`src/rtl/traceback_unit.sv`:
```
// Viterbi survivor-path traceback for a 4-state trellis (s = {u_t, u_t-1}).
// Collects one block of DEPTH ACS steps, traces back from the best final state, then streams the bits forward.
module traceback_unit #(
    parameter int DEPTH = 16,
    parameter int PMW   = 8
) (
    input  logic               clk,
    input  logic               rst,
    input  logic               valid_i,
    input  logic [3:0]         sel_i,
    input  logic [4*PMW-1:0]   pm_i,
    output logic               in_ready,
    output logic               out_valid,
    output logic               out_bit,
    input  logic               out_ready,
    output logic               out_last
);

    localparam int PTRW = (DEPTH > 1) ? $clog2(DEPTH) : 1;
    localparam logic [PTRW-1:0] LAST_IDX = PTRW'(DEPTH - 1);

    typedef enum logic [1:0] {
        FILL   = 2'd0,
        TRACE  = 2'd1,
        OUTPUT = 2'd2
    } state_t;

    state_t            state_r;
    state_t            state_s;
    logic [PTRW-1:0]   wr_ptr_r;
    logic [PTRW-1:0]   t_ptr_r;
    logic [PTRW-1:0]   bit_idx_r;
    logic [PTRW-1:0]   nxt_idx_s;
    logic [1:0]        cur_state_r;
    logic              in_ready_r;
    logic              out_valid_r;
    logic              out_bit_r;
    logic              out_last_r;
    logic [3:0]        surv_mem_r [DEPTH];
    logic [DEPTH-1:0]  out_buf_r;

    logic              wr_fire_s;
    logic              fill_done_s;
    logic              trace_done_s;
    logic              out_fire_s;
    logic              out_done_s;
    logic              surv_bit_s;

    // Index of the cheapest lane; strict less-than keeps ties on the lowest index.
    function automatic logic [1:0] min_lane(input logic [4*PMW-1:0] pm);
        logic [1:0]     best;
        logic [PMW-1:0] best_pm;
        best    = 2'd0;
        best_pm = pm[0 +: PMW];
        for (int s = 1; s < 4; s++) begin
            if (pm[s*PMW +: PMW] < best_pm) begin
                best    = 2'(s);
                best_pm = pm[s*PMW +: PMW];
            end else begin
                best    = best;
            end
        end
        return best;
    endfunction

    assign in_ready  = in_ready_r;
    assign out_valid = out_valid_r;
    assign out_bit   = out_bit_r;
    assign out_last  = out_last_r;

    // Handshake qualifiers and the survivor bit selected by the current trellis state.
    always_comb begin
        wr_fire_s    = (state_r == FILL) && valid_i;
        fill_done_s  = wr_fire_s && (wr_ptr_r == LAST_IDX);
        trace_done_s = (state_r == TRACE) && (t_ptr_r == {PTRW{1'b0}});
        out_fire_s   = (state_r == OUTPUT) && out_valid_r && out_ready;
        out_done_s   = out_fire_s && (bit_idx_r == LAST_IDX);
        nxt_idx_s    = bit_idx_r + PTRW'(1);
        surv_bit_s   = surv_mem_r[t_ptr_r][cur_state_r];
    end

    // Next-state logic for the FILL -> TRACE -> OUTPUT cycle.
    always_comb begin
        state_s = state_r;
        case (state_r)
            FILL: begin
                if (fill_done_s) state_s = TRACE;
                else             state_s = FILL;
            end
            TRACE: begin
                if (trace_done_s) state_s = OUTPUT;
                else              state_s = TRACE;
            end
            OUTPUT: begin
                if (out_done_s) state_s = FILL;
                else            state_s = OUTPUT;
            end
            default: state_s = FILL;
        endcase
    end

    // State register, pointers, trellis state and registered output stage.
    always_ff @(posedge clk or negedge rst) begin
        if (!rst) begin
            state_r     <= FILL;
            wr_ptr_r    <= {PTRW{1'b0}};
            t_ptr_r     <= {PTRW{1'b0}};
            bit_idx_r   <= {PTRW{1'b0}};
            cur_state_r <= 2'd0;
            in_ready_r  <= 1'b1;
            out_valid_r <= 1'b0;
            out_bit_r   <= 1'b0;
            out_last_r  <= 1'b0;
        end else begin
            state_r    <= state_s;
            in_ready_r <= (state_s == FILL);
            case (state_r)
                FILL: begin
                    if (fill_done_s) begin
                        wr_ptr_r    <= {PTRW{1'b0}};
                        t_ptr_r     <= LAST_IDX;
                        cur_state_r <= min_lane(pm_i);
                    end else if (wr_fire_s) begin
                        wr_ptr_r <= wr_ptr_r + PTRW'(1);
                    end
                end
                TRACE: begin
                    cur_state_r <= {cur_state_r[0], surv_bit_s};
                    if (trace_done_s) t_ptr_r <= {PTRW{1'b0}};
                    else              t_ptr_r <= t_ptr_r - PTRW'(1);
                end
                OUTPUT: begin
                    // First OUTPUT cycle primes the output register from buffer index 0.
                    if (!out_valid_r) begin
                        out_valid_r <= 1'b1;
                        out_bit_r   <= out_buf_r[0];
                        out_last_r  <= (LAST_IDX == {PTRW{1'b0}});
                    end else if (out_done_s) begin
                        out_valid_r <= 1'b0;
                        out_bit_r   <= 1'b0;
                        out_last_r  <= 1'b0;
                        bit_idx_r   <= {PTRW{1'b0}};
                    end else if (out_fire_s) begin
                        bit_idx_r   <= nxt_idx_s;
                        out_bit_r   <= out_buf_r[nxt_idx_s];
                        out_last_r  <= (nxt_idx_s == LAST_IDX);
                    end
                end
                default: begin
                    out_valid_r <= 1'b0;
                end
            endcase
        end
    end

    // Survivor memory and decoded-bit buffer; contents are don't-care after reset.
    always_ff @(posedge clk) begin
        if (wr_fire_s) surv_mem_r[wr_ptr_r] <= sel_i;
        if (state_r == TRACE) out_buf_r[t_ptr_r] <= cur_state_r[1];
    end

endmodule

```
`config.mk`:
```
export PLATFORM = asap7
export DESIGN_NAME = traceback_unit
export DESIGN_NICKNAME = d
export VERILOG_FILES = /design/src/rtl/traceback_unit.sv
export SDC_FILE = /design/constraint.sdc
export NUM_CORES = 1
export LEC_CHECK = 0
export ABC_AREA = 1
export BUFFER_PORTS_ARGS = -buffer_cell BUFx2_ASAP7_75t_R
export CORE_ASPECT_RATIO = 0.8
export CORE_MARGIN = 0.75
export CORE_UTILIZATION = 55
export CORNER = BC
export CTS_BUF_LIST = BUFx8_ASAP7_75t_R
export CTS_CLUSTER_SIZE = 8
export DETAILED_ROUTE_END_ITERATION = 6
export HOLD_SLACK_MARGIN = 2.0
export PLACE_DENSITY_LB_ADDON = 0.15
export SYNTH_ARGS = -nofsm -noshare
export SYNTH_HDL_FRONTEND = slang
export SYNTH_SLANG_ARGS = --single-unit
```
`constraint.sdc`:
```
# times in ps, capacitances in fF
create_clock -name clk -period 967 [get_ports clk]
set_input_delay 193.4 -clock clk [delete_from_list [all_inputs] [get_ports clk]]
set_output_delay 193.4 -clock clk [all_outputs]
set_load 10 [all_outputs]
```
-- Word-level counts from Yosys, hierarchy flattened
Memory sizes are Yosys's and may differ from the RTL's.
Index checks and enable logic that the tools add are counted.
- $add $sub $neg: 3
- order comparisons: 7
- eq/ne operators: 7
- multiplexer cells: 40
- reductions and logical operators: 18
- operators with widths (cell ; number):
    8-bit two-way mux ; 6
    8-bit < comparator ; 3
    4-bit two-way mux ; 6
    16-bit bitwise mux ; 1
    1-bit two-way mux ; 15
    4-bit equality test (second input constant) ; 3
    4-bit by 5-bit < comparator with 1-bit output (second input constant) ; 2
    2-bit two-way mux ; 5
    4-bit by 1-bit adder with 4-bit output (second input constant) ; 2
    4-bit case mux with 2 select lines ; 1
    1-bit logical AND ; 7
    2-bit case mux with 3 select lines ; 1
    2-bit AND reduction ; 3
    2-bit nonzero test ; 3
    1-bit binary-select mux with 4-bit select ; 1
    1-bit demux with 4-bit select ; 1
    4-bit by 1-bit >= comparator with 1-bit output (second input constant) ; 1
    2-bit zero test ; 2
    4-bit zero test ; 1
    2-bit case mux with 2 select lines ; 1
    4-bit by 1-bit subtractor with 4-bit output (second input constant) ; 1
    2-bit by 3-bit < comparator with 1-bit output (second input constant) ; 1
    3-bit by 1-bit != test with 1-bit output (second input constant) ; 1
    3-bit AND reduction ; 1
    other kinds (6) ; 6
- flip-flop bits (word level): 36
- memory bits (writable): 64
- input port bits: 40
- output and inout bits: 4
- word-level logic and storage cells: 86
- memories: 1
- memories (memory ; depth ; bits a word ; read ports ; clocked after memory_dff ; wr ports ; line ; RTL):
    surv_mem_r ; 16 ; 4 ; 1 ; 0 ; 1 ; 39 ; logic [3:0] surv_mem_r [DEPTH];

-- Logic depth before layout (Yosys ltp)
Gate-level depths: netlist of run 1.
- word-level depth: 13
- mapped depth: 23
- mapped depth without buffers: 21

-- Worst setup path after synthesis of run 1
No wires, ideal clock.
- kind: input to register
- start: input port pm_i[11]
- end: register cur_state_r[1]
- setup time: 14.9 ps
- arrival time: 482.7 ps
- data required time: 952.1 ps
- path slack: 469.4 ps
- stages on the path: 21
- buffers on the path: 2
- cell sequence: BUFx6f -> INVx5 -> NOR2x1 -> AOI21x1 -> OAI21x1 -> NAND2x2 -> NAND2x2 -> NOR2x1 -> OAI21x1 -> AOI21x1 -> INVx2 -> AOI21x1 -> OAI21x1 -> BUFx6f -> NOR2x1 -> OAI21x1 -> NAND3x1 -> OAI21x1 -> AOI21x1 -> OAI21x1 -> NAND2x2
- longest elaborated chain between the ends: 12
- elaborated cells on any way between the ends: 13
- classes of those cells: 3 x order compare; 10 x mux
- ends and longest elaborated chain (item ; line ; RTL):
    from (decl) ; 11 ; input logic [4*PMW-1:0] pm_i,
    8-bit < comparator ; 56 ; if (pm[s*PMW +: PMW] < best_pm) begin
    8-bit two-way mux * ; 56 ;
    8-bit two-way mux * ; 119 ; if (fill_done_s) begin
    8-bit two-way mux * ; 117 ; case (state_r)
    8-bit < comparator ; 56 ;
    8-bit two-way mux ; 56 ;
    8-bit two-way mux ; 119 ;
    8-bit two-way mux ; 117 ;
    8-bit < comparator ; 56 ;
    2-bit two-way mux * ; 56 ;
    2-bit two-way mux * ; 119 ;
    2-bit case mux with 2 select lines * ; 117 ;
    to (signal assigned) ; 122 ; cur_state_r <= min_lane(pm_i);
    to (signal assigned) ; 128 ; cur_state_r <= {cur_state_r[0], surv_bit_s};
    to (decl) ; 34 ; logic [1:0] cur_state_r;
Every way passes the cells marked *; elsewhere a longest branch is shown, timed or not. The select of a mux whose other input is x is not followed.
A chain may end at the register's enable or synchronous reset.

-- Worst setup path in the final report of run 1
- start: input port pm_i[6]
- end: register cur_state_r[1]
Same word-level chain as after synthesis.

==> results.ini, run 1 <==
[global_route]
grt_util_m3_pct = 19.6
use_m4_pct = 2.50
grt_pass1_vias = 6130
top_usage_layer = M2
grt_pass1_wl_microns = 2890
m2_usage_pct = 26.1
grt_start_max_net_pins = 22
grt_usage_pct = 10.2
grt_overflow = 0

[finish]
area_delta_synth_final_pct = 5.49
drive_gt1_share_pct = 15.2
final_cell_mix = 138 x INVx1, 130 x NOR2x1, 92 x AO21x1
fin_area_sq_um = 101
n_antenna_cell = 0
final_common_cell = INVx1
nFillCells = 893
final_nets = 886

[clock_tree]
clock_tree.buffer_depth = 2
cts_root_buf = BUFx8
hold_buffers = 0
clock_latency_ps = 43
cts_resized = 0
path_clk_slew_ps = 15
cts_tree = built
cts_max_level = 3
cts_made_buffers = 9
cts_sinks = 100
postCtsSetupBuffers = 0

[worst_setup_path]
cp_max_fo = 15
worst_path_max_delay_cell = OAI21x1
critPathRequiredTime_ps = 995
end_kind = register
cp-start-kind = input port
worstSetupPathType = in -> reg
r2r_slack_ps = 693
worstPathCellList = BUFx2 > XNOR2x2 > NAND2x2 > OAI21x1 > INVx3 > NAND2x2 > NOR2x1 > OAI21x1 > NAND2x1 > NOR2x1 > NAND2x1 > OAI21x1 > NAND2x1 > NAND2x1 > NOR2x1 > OAI21x1 > NOR2x1 > AOI21x1 > OAI21x1 > NAND2x2
worstPathArrival_ps = 601
cpMostUsedCell = OAI21x1
cp_slowest_stage_delay_ps = 52

[power]
p_int_w = 0.000524
power.leakage_nw = 55.9
seqPwrFrac_pct = 40.1
ir_drop_mv = 2.09
p_clk_share_pct = 13.1
swShare_pct = 38.3
comb_power_share_pct = 46.7
p_switching_w = 0.000326
powerDensity_mw_per_mm2 = 8430

[floorplan]
die_area_sq_um = 216
core_area_sq_um = 171
start_util_pct = 56.0
ios = 44
die_y_microns = 13.3
fp.dieW_microns = 16.2
row_count = 43

[detailed_routing]
via_count = 6648
wl_microns = 1750
wl_per_cell_microns = 1.87
route.detailed.drc = 0
viasPerCell = 7.09
firstDrtPassIters = 4
ant_nets = 0
first_iter_violations = 179

[synth]
yosysUniqueCellTypes = 35
ys_ff_latch = 100
syn_inst = 812
syn_area_sq_um = 95.6
synth_warnings = 1
syn_area_per_cell_sq_um = 0.118
synth_seq_area_share_pct = 32.3

[timing]
fmax_ghz = 1.74
maxSlewViolCount = 0
hold_viol = 0
hold_slack_ps = 40.0
period_share_pct = 59.3
finalCriticalPeriod_ps = 573
finalClockSkew_ps = 3.14
setup_viol = 0
tns_ps = 0
rsz0062_at_grt = no
worst_pin_slew_ps = 114
slew_headroom_pct = 64.4

[placement]
placed_area_sq_um = 98.5
place_congestion = 0.562
dp_hpwl_microns = 1340
port_buffers = 43

[worst_hold_path]
min_path_type = reg -> reg

[run]
cap_violations = 0

[run_status]
status = completed

critical path, delay by kind of cell:
| family | cells | cell delay, ps |
|---|---|---|
| compound gates | 6 | 148 |
| xor+xnor | 1 | 26 |
| buf+inv | 2 | 60 |
| simple gates | 11 | 164 |
flip-flops by register name, summed over array words and instances, names as in the netlist:
register and flops:
out_bit 1, out_last 1, in_ready 1, out_buf_r 16
surv_mem_r 64, bit_idx_r 4, wr_ptr_r 4, out_valid 1
state_r 2, t_ptr_r 4, cur_state_r 2
final timing paths:
check	start	end	cells after the start
worst min-delay path	out_bit$_DFFE_PN0P_	out_bit$_DFFE_PN0P_	1
worst min register to register	out_bit$_DFFE_PN0P_	out_bit$_DFFE_PN0P_	1
worst max-delay path	pm_i[6]	cur_state_r[1]$_DFFE_PN0P_	20
max in group asynchronous	rst	in_ready$_DFF_PN1_	1
worst max register to register	t_ptr_r[0]$_DFFE_PN0P_	cur_state_r[0]$_DFFE_PN0P_	10
min in group asynchronous	rst	bit_idx_r[2]$_DFFE_PN0P_	1
Yosys cell counts, drive strengths merged:
master | count | area, sq um
AND2 | 13 | 1.14
AND3 | 33 | 2.89
AO21 | 92 | 8.05
AO22 | 25 | 3.28
AO221 | 12 | 1.75
AO32 | 3 | 0.350
AOI21 | 44 | 5.13
AOI211 | 4 | 0.700
AOI22 | 1 | 0.146
BUF | 39 | 3.59
DFFASRHQN | 20 | 7.58
DFFHQN | 80 | 23.3
INV | 144 | 6.44
NAND2 | 68 | 6.36
NAND3 | 10 | 1.87
NOR2 | 133 | 11.8
NOR3 | 2 | 0.321
OA21 | 21 | 2.14
OA211 | 2 | 0.233
OAI21 | 40 | 4.67
OAI22 | 5 | 0.729
OR3 | 1 | 0.0875
OR4 | 2 | 0.204
TIEHI | 1 | 0.0437
XNOR2 | 6 | 0.977
XOR2 | 11 | 1.76
through the flow:
stage                     utilization, %  total power [W]  instances  worst slack (ps)
final                               59.1         0.000850        937               394
after detailed placement            57.7         0.000743        921               352
after floorplan                        -         0.000706        831               469
after CTS                           59.1         0.000852        937               396
after global routing                59.1         0.000882        937               380
after global placement              57.7         0.000738        921               367
power by group through the flow:
stage,Combinational (W),Clock (W),Sequential (W)
after global routing,0.000420,0.000117,0.000346
after CTS,0.000398,0.000113,0.000341
after detailed placement,0.000397,0,0.000346
after global placement,0.000392,0,0.000345
final,0.000397,0.000112,0.000341
after floorplan,0.000370,0,0.000335
per-layer routing:
metal  up-vias  part of all wire [%]  routed length, microns
M1        2666                     -                       -
M2        3628                    43                     754
M3         308                    47                     826
M4          44                   8.1                     142
M5           2                   1.7                      29
M6           0                     0                       0
M7           -                     0                       0
logic make-up (layout without fill, tap and decap cells):
kind of cell	after synthesis	in the layout	synth area share (%)
other	1	20	0.0458
flip-flops	100	100	32.3
AND/OR/NAND/NOR	262	262	25.8
AO/OA/AOI/OAI	249	249	28.4
XOR/XNOR	17	17	2.87
buffers and inverters	183	203	10.5
cell type report:
cell class	count	area (sq um)	area share (%)
Sequential cell	100	30.9	30.7
Inverter	144	6.44	6.39
Tie cell	20	0.875	0.868
Timing Repair Buffer	43	3.13	3.11
Tap cell	86	2.51	2.49
Clock inverter	5	0.437	0.434
Multi-Input combinational cell	528	54.6	54.1
Clock buffer	11	1.92	1.91
Power figures use the tool's default switching activity.
==> run 2, diff against run 1 <==
Settings changed: ABC_AREA 1 to 0.
Clock period 967 ps to 490 ps, I/O delays scaled along.
==> results.ini, run 2 <==
[placement]
place_congestion = 0.586
dp_cells = 817
dp_hpwl_microns = 1210
placed_area_sq_um = 90.7
port_buffers = 43
post-place-ws_ps = 44.2

[floorplan]
start_util_pct = 55.9
core_area_sq_um = 155
row_count = 41
die_y_microns = 12.7
fp.dieW_microns = 15.6
ios = 44
die_area_sq_um = 198

[detailed_routing]
via_count = 6278
first_iter_violations = 134
wl_per_cell_microns = 1.95
dr_wl_m4_microns = 152
viasPerCell = 7.54
wl_m3_microns = 757
drt-m2-wl_microns = 689
wl_microns = 1630
firstDrtPassIters = 4
ant_nets = 0
route.detailed.drc = 0

[finish]
fin_area_sq_um = 93.5
final_common_cell = NAND2x1
final_nets = 786
largest_register_ffs = 64
nFillCells = 851
area_delta_synth_final_pct = 7.58
stdcell_count = 833
top_regs = surv_mem_r x64, out_buf_r x16
final_cell_mix = 88 x NAND2x1, 80 x DFFHQNx1, 76 x INVx1
drive_gt1_share_pct = 29.3
largest-register = surv_mem_r
n_antenna_cell = 0

[synth]
syn_inst = 708
synth_seq_area_share_pct = 35.6
yosysUniqueCellTypes = 45
syn_area_per_cell_sq_um = 0.123
ys.flop_type = DFFHQNx1
ys_ff_latch = 100
synth_warnings = 1
yosys-top-cells-area = DFFHQNx1 27%, NAND2x1 8.9%, DFFASRHQNx1 8.7%
yosysTopAreaCell = DFFHQNx1
async_flop_share_pct = 20.0
yosysTopAreaCellShare_pct = 26.8
synth_most_common_cell = NAND2x1
synth_common_cells = 88 x NAND2x1, 80 x DFFHQNx1, 76 x INVx1
syn_area_sq_um = 86.9

[timing]
finalClockSkew_ps = 3.45
hold_viol = 0
fin_ws_ps = 86.5
slew_headroom_pct = 63.2
period_share_pct = 82.3
maxSlewViolCount = 0
setup_viol = 0
fmax_ghz = 2.48
worst_pin_slew_ps = 118
finalCriticalPeriod_ps = 403
rsz0062_at_grt = no
tns_ps = 0

[clock_tree]
cts_max_level = 3
hold_buffers = 0
cts_resized = 0
cts_tree = built
clock_latency_ps = 44
cts_sinks = 100
postCtsSetupBuffers = 0
path_clk_slew_ps = 16
cts_made_buffers = 9
cts_root_buf = BUFx8
clock_tree.buffer_depth = 2

[run]
cap_violations = 0

[global_route]
grt_pass1_wl_microns = 2640
grt_usage_pct = 10.2
grt_start_max_net_pins = 48
grt_overflow = 0
grt_pass1_vias = 5628

[power]
powerDensity_mw_per_mm2 = 17900
ir_drop_mv = 5.55
power.leakage_nw = 56.0

[worst_setup_path]
worst_path_max_delay_cell = AO222x2
worstPathArrival_ps = 432
crit_buf_inv = 1
worstSetupPathType = in -> reg
worstPathCellList = BUFx2 > AND2x4 > OA222x2 > AND5x2 > OAI21x1 > AO222x2 > OA21x2 > OR4x1 > AO211x2 > AND2x2 > AO21x1 > AO221x1 > AOI221x1 > OA21x2 > OA221x2
cp-start-kind = input port
cpMostUsedCell = OA21x2
path_delay_family = compound AO/OA/AOI/OAI gates
critPathRequiredTime_ps = 519
cp_slowest_stage_delay_ps = 35
end_kind = register
cp_max_fo = 9

[run_status]
status = completed

[worst_hold_path]
min_path_type = reg -> reg

-- run 2: cell count changes after synthesis, moves of 29 or more --
cell and change:
NOR2x1 -71, OA21x2 +39, OAI21x1 -29, OA211x2 +39, AOI21x1 -36, INVx1 -62
-- run 2: metrics by stage --
stage | power (W) | hold WS, ps | utilization [%]
2_1_floorplan | 0.00138 | 35.2 | -
4_1_cts | 0.00167 | 36.6 | 60.2
5_1_grt | 0.00172 | 37.9 | 60.2
3_3_place_gp | 0.00144 | 36.1 | 58.3
6_report | 0.00167 | 36.3 | 60.2
3_5_place_dp | 0.00145 | 36.3 | 58.3
-- run 2: final timing paths --
check                                             end  slack, ps               startpoint  cells after the start
min in group asynchronous         out_bit$_DFFE_PN0P_         62                      rst                      1
setup reg to reg           cur_state_r[0]$_DFFE_PN0P_        216   t_ptr_r[1]$_DFFE_PN0P_                      9
setup / recovery           cur_state_r[0]$_DFFE_PN0P_         87                 pm_i[15]                     15
hold reg to reg               out_buf_r[14]$_DFFE_PP_         36  out_buf_r[14]$_DFFE_PP_                      1
hold / removal                out_buf_r[14]$_DFFE_PP_         36  out_buf_r[14]$_DFFE_PP_                      1
max in group asynchronous          in_ready$_DFF_PN1_        396                      rst                      1
-- run 2: area by class of cell --
cell class              count  area (sq um)  area share (%)
clock buffers              10          1.75            1.87
flip-flops and latches    100          30.9            33.1
inverters                  76          3.32            3.56
tie cells                  20         0.875           0.936
repair buffers             46          3.40            3.63
multi-input cells         493          49.8            53.2
clock inverters             6          1.06            1.14
well taps                  82          2.39            2.56
-- run 2: kinds of logic (layout without fill, tap and decap cells) --
family          Yosys count  count (layout)  synth area share [%]
xor+xnor                 13              13                  2.40
compound gates          207             207                  26.1
buf+inv                 114             138                  7.10
fa+ha+maj                 3               3                 0.453
simple gates            270             270                  28.4
other cells               1              20                0.0503
flops                   100             100                  35.6
-- run 2: power by group --
part | total (W) | internal [W] | switching (W)
Clock | 0.000225 | 0.000103 | 0.000122
Combinational | 0.000753 | 0.000397 | 0.000357
Sequential | 0.000692 | 0.000551 | 0.000141
-- run 2: layer usage --
layer | vias up | track usage (%) | part of all wire (%)
M6 | 0 | 0 | 0
M2 | 3398 | 25.2 | 42
M3 | 353 | 19.4 | 47
M4 | 41 | 3.19 | 9.3
M5 | 0 | 2.13 | 1.6
M7 | - | 0 | 0
M1 | 2486 | - | -
-- run 2: worst reg2reg max path, delay by kind of cell (launching register included) --
family / cells / stage delay [ps]
flip-flops: 1 / 43
AO/OA/AOI/OAI: 5 / 107
AND/OR/NAND/NOR: 3 / 77
buffers and inverters: 1 / 43
==> run 3, diff against run 2 <==
Clock period 490 ps to 360 ps, I/O delays scaled along.
==> results.ini, run 3 (synthesis gave the netlist of run 2 again) <==
[clock_tree]
path_clk_slew_ps = 14
cts_max_level = 3
clock_tree.buffer_depth = 2
hold_buffers = 0
cts_made_buffers = 9
cts_tree = built
cts_root_buf = BUFx8
clock_latency_ps = 45
cts_sinks = 100

[floorplan]
die_area_sq_um = 198
ios = 44
start_util_pct = 55.9
row_count = 41
core_area_sq_um = 155
die_y_microns = 12.7
fp.dieW_microns = 15.6

[finish]
largest-register = surv_mem_r
top_regs = surv_mem_r x64, out_buf_r x16
area_delta_synth_final_pct = 11.4
final_util_pct = 62.3
final_nets = 823
nFillCells = 838
final_common_cell = NAND2x1
final_cell_mix = 88 x NAND2x1, 80 x DFFHQNx1, 75 x INVx1
fin_area_sq_um = 96.8
drive_gt1_share_pct = 32.6
largest_register_ffs = 64
n_antenna_cell = 0

[global_route]
grt_usage_pct = 10.4
grt_start_max_net_pins = 40
grt_overflow = 0
grt_pass1_vias = 5869
grt_pass1_wl_microns = 2700

[placement]
dp_hpwl_microns = 1230
placed_area_sq_um = 93.8
place_congestion = 0.581
port_buffers = 43
post-place-ws_ps = -45.8

[timing]
slew_headroom_pct = 68.7
worst_pin_slew_ps = 100
fmax_ghz = 2.78
hold_viol = 0
setup_viol = 0
tns_ps = 0
maxSlewViolCount = 0
period_share_pct = 99.9
rsz0062_at_grt = yes
fin_ws_ps = 0.242
finalCriticalPeriod_ps = 360
finalClockSkew_ps = 4.01

[worst_setup_path]
cp_max_fo = 6
r2r_slack_ps = 97
reg2reg_from = t_ptr_r[1]$_DFFE_PN0P_
end_kind = register
worstRegToRegCells = 9
crit_path_start = pm_i[15]
cp-start-kind = input port
crit_end = cur_state_r[0]$_DFFE_PN0P_
worstSetupPathType = in -> reg
worstPathArrival_ps = 397
r2r-end = cur_state_r[0]$_DFFE_PN0P_
critPathRequiredTime_ps = 397

[detailed_routing]
viasPerCell = 7.34
via_count = 6388
wl_per_cell_microns = 1.91
first_iter_violations = 135
firstDrtPassIters = 4
route.detailed.drc = 0
ant_nets = 0
wl_microns = 1660

[worst_hold_path]
worstHoldStart = out_buf_r[14]$_DFFE_PP_
min_path_type = reg -> reg

[power]
power.leakage_nw = 59.1
powerDensity_mw_per_mm2 = 23600
ir_drop_mv = 8.10

[run_status]
status = completed

[run]
cap_violations = 0

run 3: worst min-delay path by stage:
stage | end | slack [ps] | depth (start not counted)
4_1_cts | out_buf_r[14]$_DFFE_PP_ | 37 | 1
6_report | out_buf_r[14]$_DFFE_PP_ | 36 | 1
2_1_floorplan | out_buf_r[12]$_DFFE_PP_ | 35 | 1
3_3_place_gp | out_buf_r[14]$_DFFE_PP_ | 36 | 1
5_1_grt | state_r[0]$_DFF_PN0_ | 37 | 1
3_5_place_dp | out_buf_r[14]$_DFFE_PP_ | 37 | 1
run 3: what timing repair did:
item | in CTS | in global routing
pin swaps | 13 | 5
cloned | 2 | 0
endpoints found under the setup margin | 2 | 2
setup buffers | 0 | 1
gates resized for setup | 6 | 4
run 3: final cells by class:
class | instances | area, sq um | share of cell area, %
Inverter | 76 | 3.34 | 3.45
Tap cell | 82 | 2.39 | 2.47
Clock buffer | 11 | 1.92 | 1.99
Clock inverter | 5 | 0.437 | 0.452
Tie cell | 20 | 0.875 | 0.904
Sequential cell | 100 | 30.9 | 31.9
Multi-Input combinational cell | 495 | 50.1 | 51.8
Timing Repair Buffer | 81 | 6.78 | 7.00
run 3: critical path: stages:
cell and delay (ps):
BUFx12f 10, AND2x4 13, OA222x2 25, AO32x2 35, OR2x6 23, OA21x2 21, OA21x2 19, OAI22x1 19
AOI211x1 19, OR3x1 32, AO21x1 18, AO21x1 17, OR4x1 25, OA21x2 19, OA221x2 27
run 3: metrics by stage:
stage | total power, W | hold WS, ps | std cells
floorplan | 0.00188 | 35.2 | 727
CTS | 0.00229 | 36.9 | 869
detailed placement | 0.00199 | 36.7 | 851
global placement | 0.00198 | 36.3 | 851
global route | 0.00236 | 36.9 | 870
finish | 0.00229 | 36.5 | 870
run 3: power breakdown:
part | internal (W) | total, W | switching, W
Clock | 0.000147 | 0.000299 | 0.000152
Combinational | 0.000557 | 0.00105 | 0.000491
Sequential | 0.000750 | 0.000942 | 0.000192
Total | 0.00145 | 0.00229 | 0.000835
run 3: per-layer routing:
layer  vias up  GRT usage, %  wire length (microns)
M1        2563             -                      -
M2        3448          25.7                    687
M3         344          20.1                    792
M4          33          3.27                    159
M5           0          1.63                     21
M6           0             0                      0
M7           -             0                      0
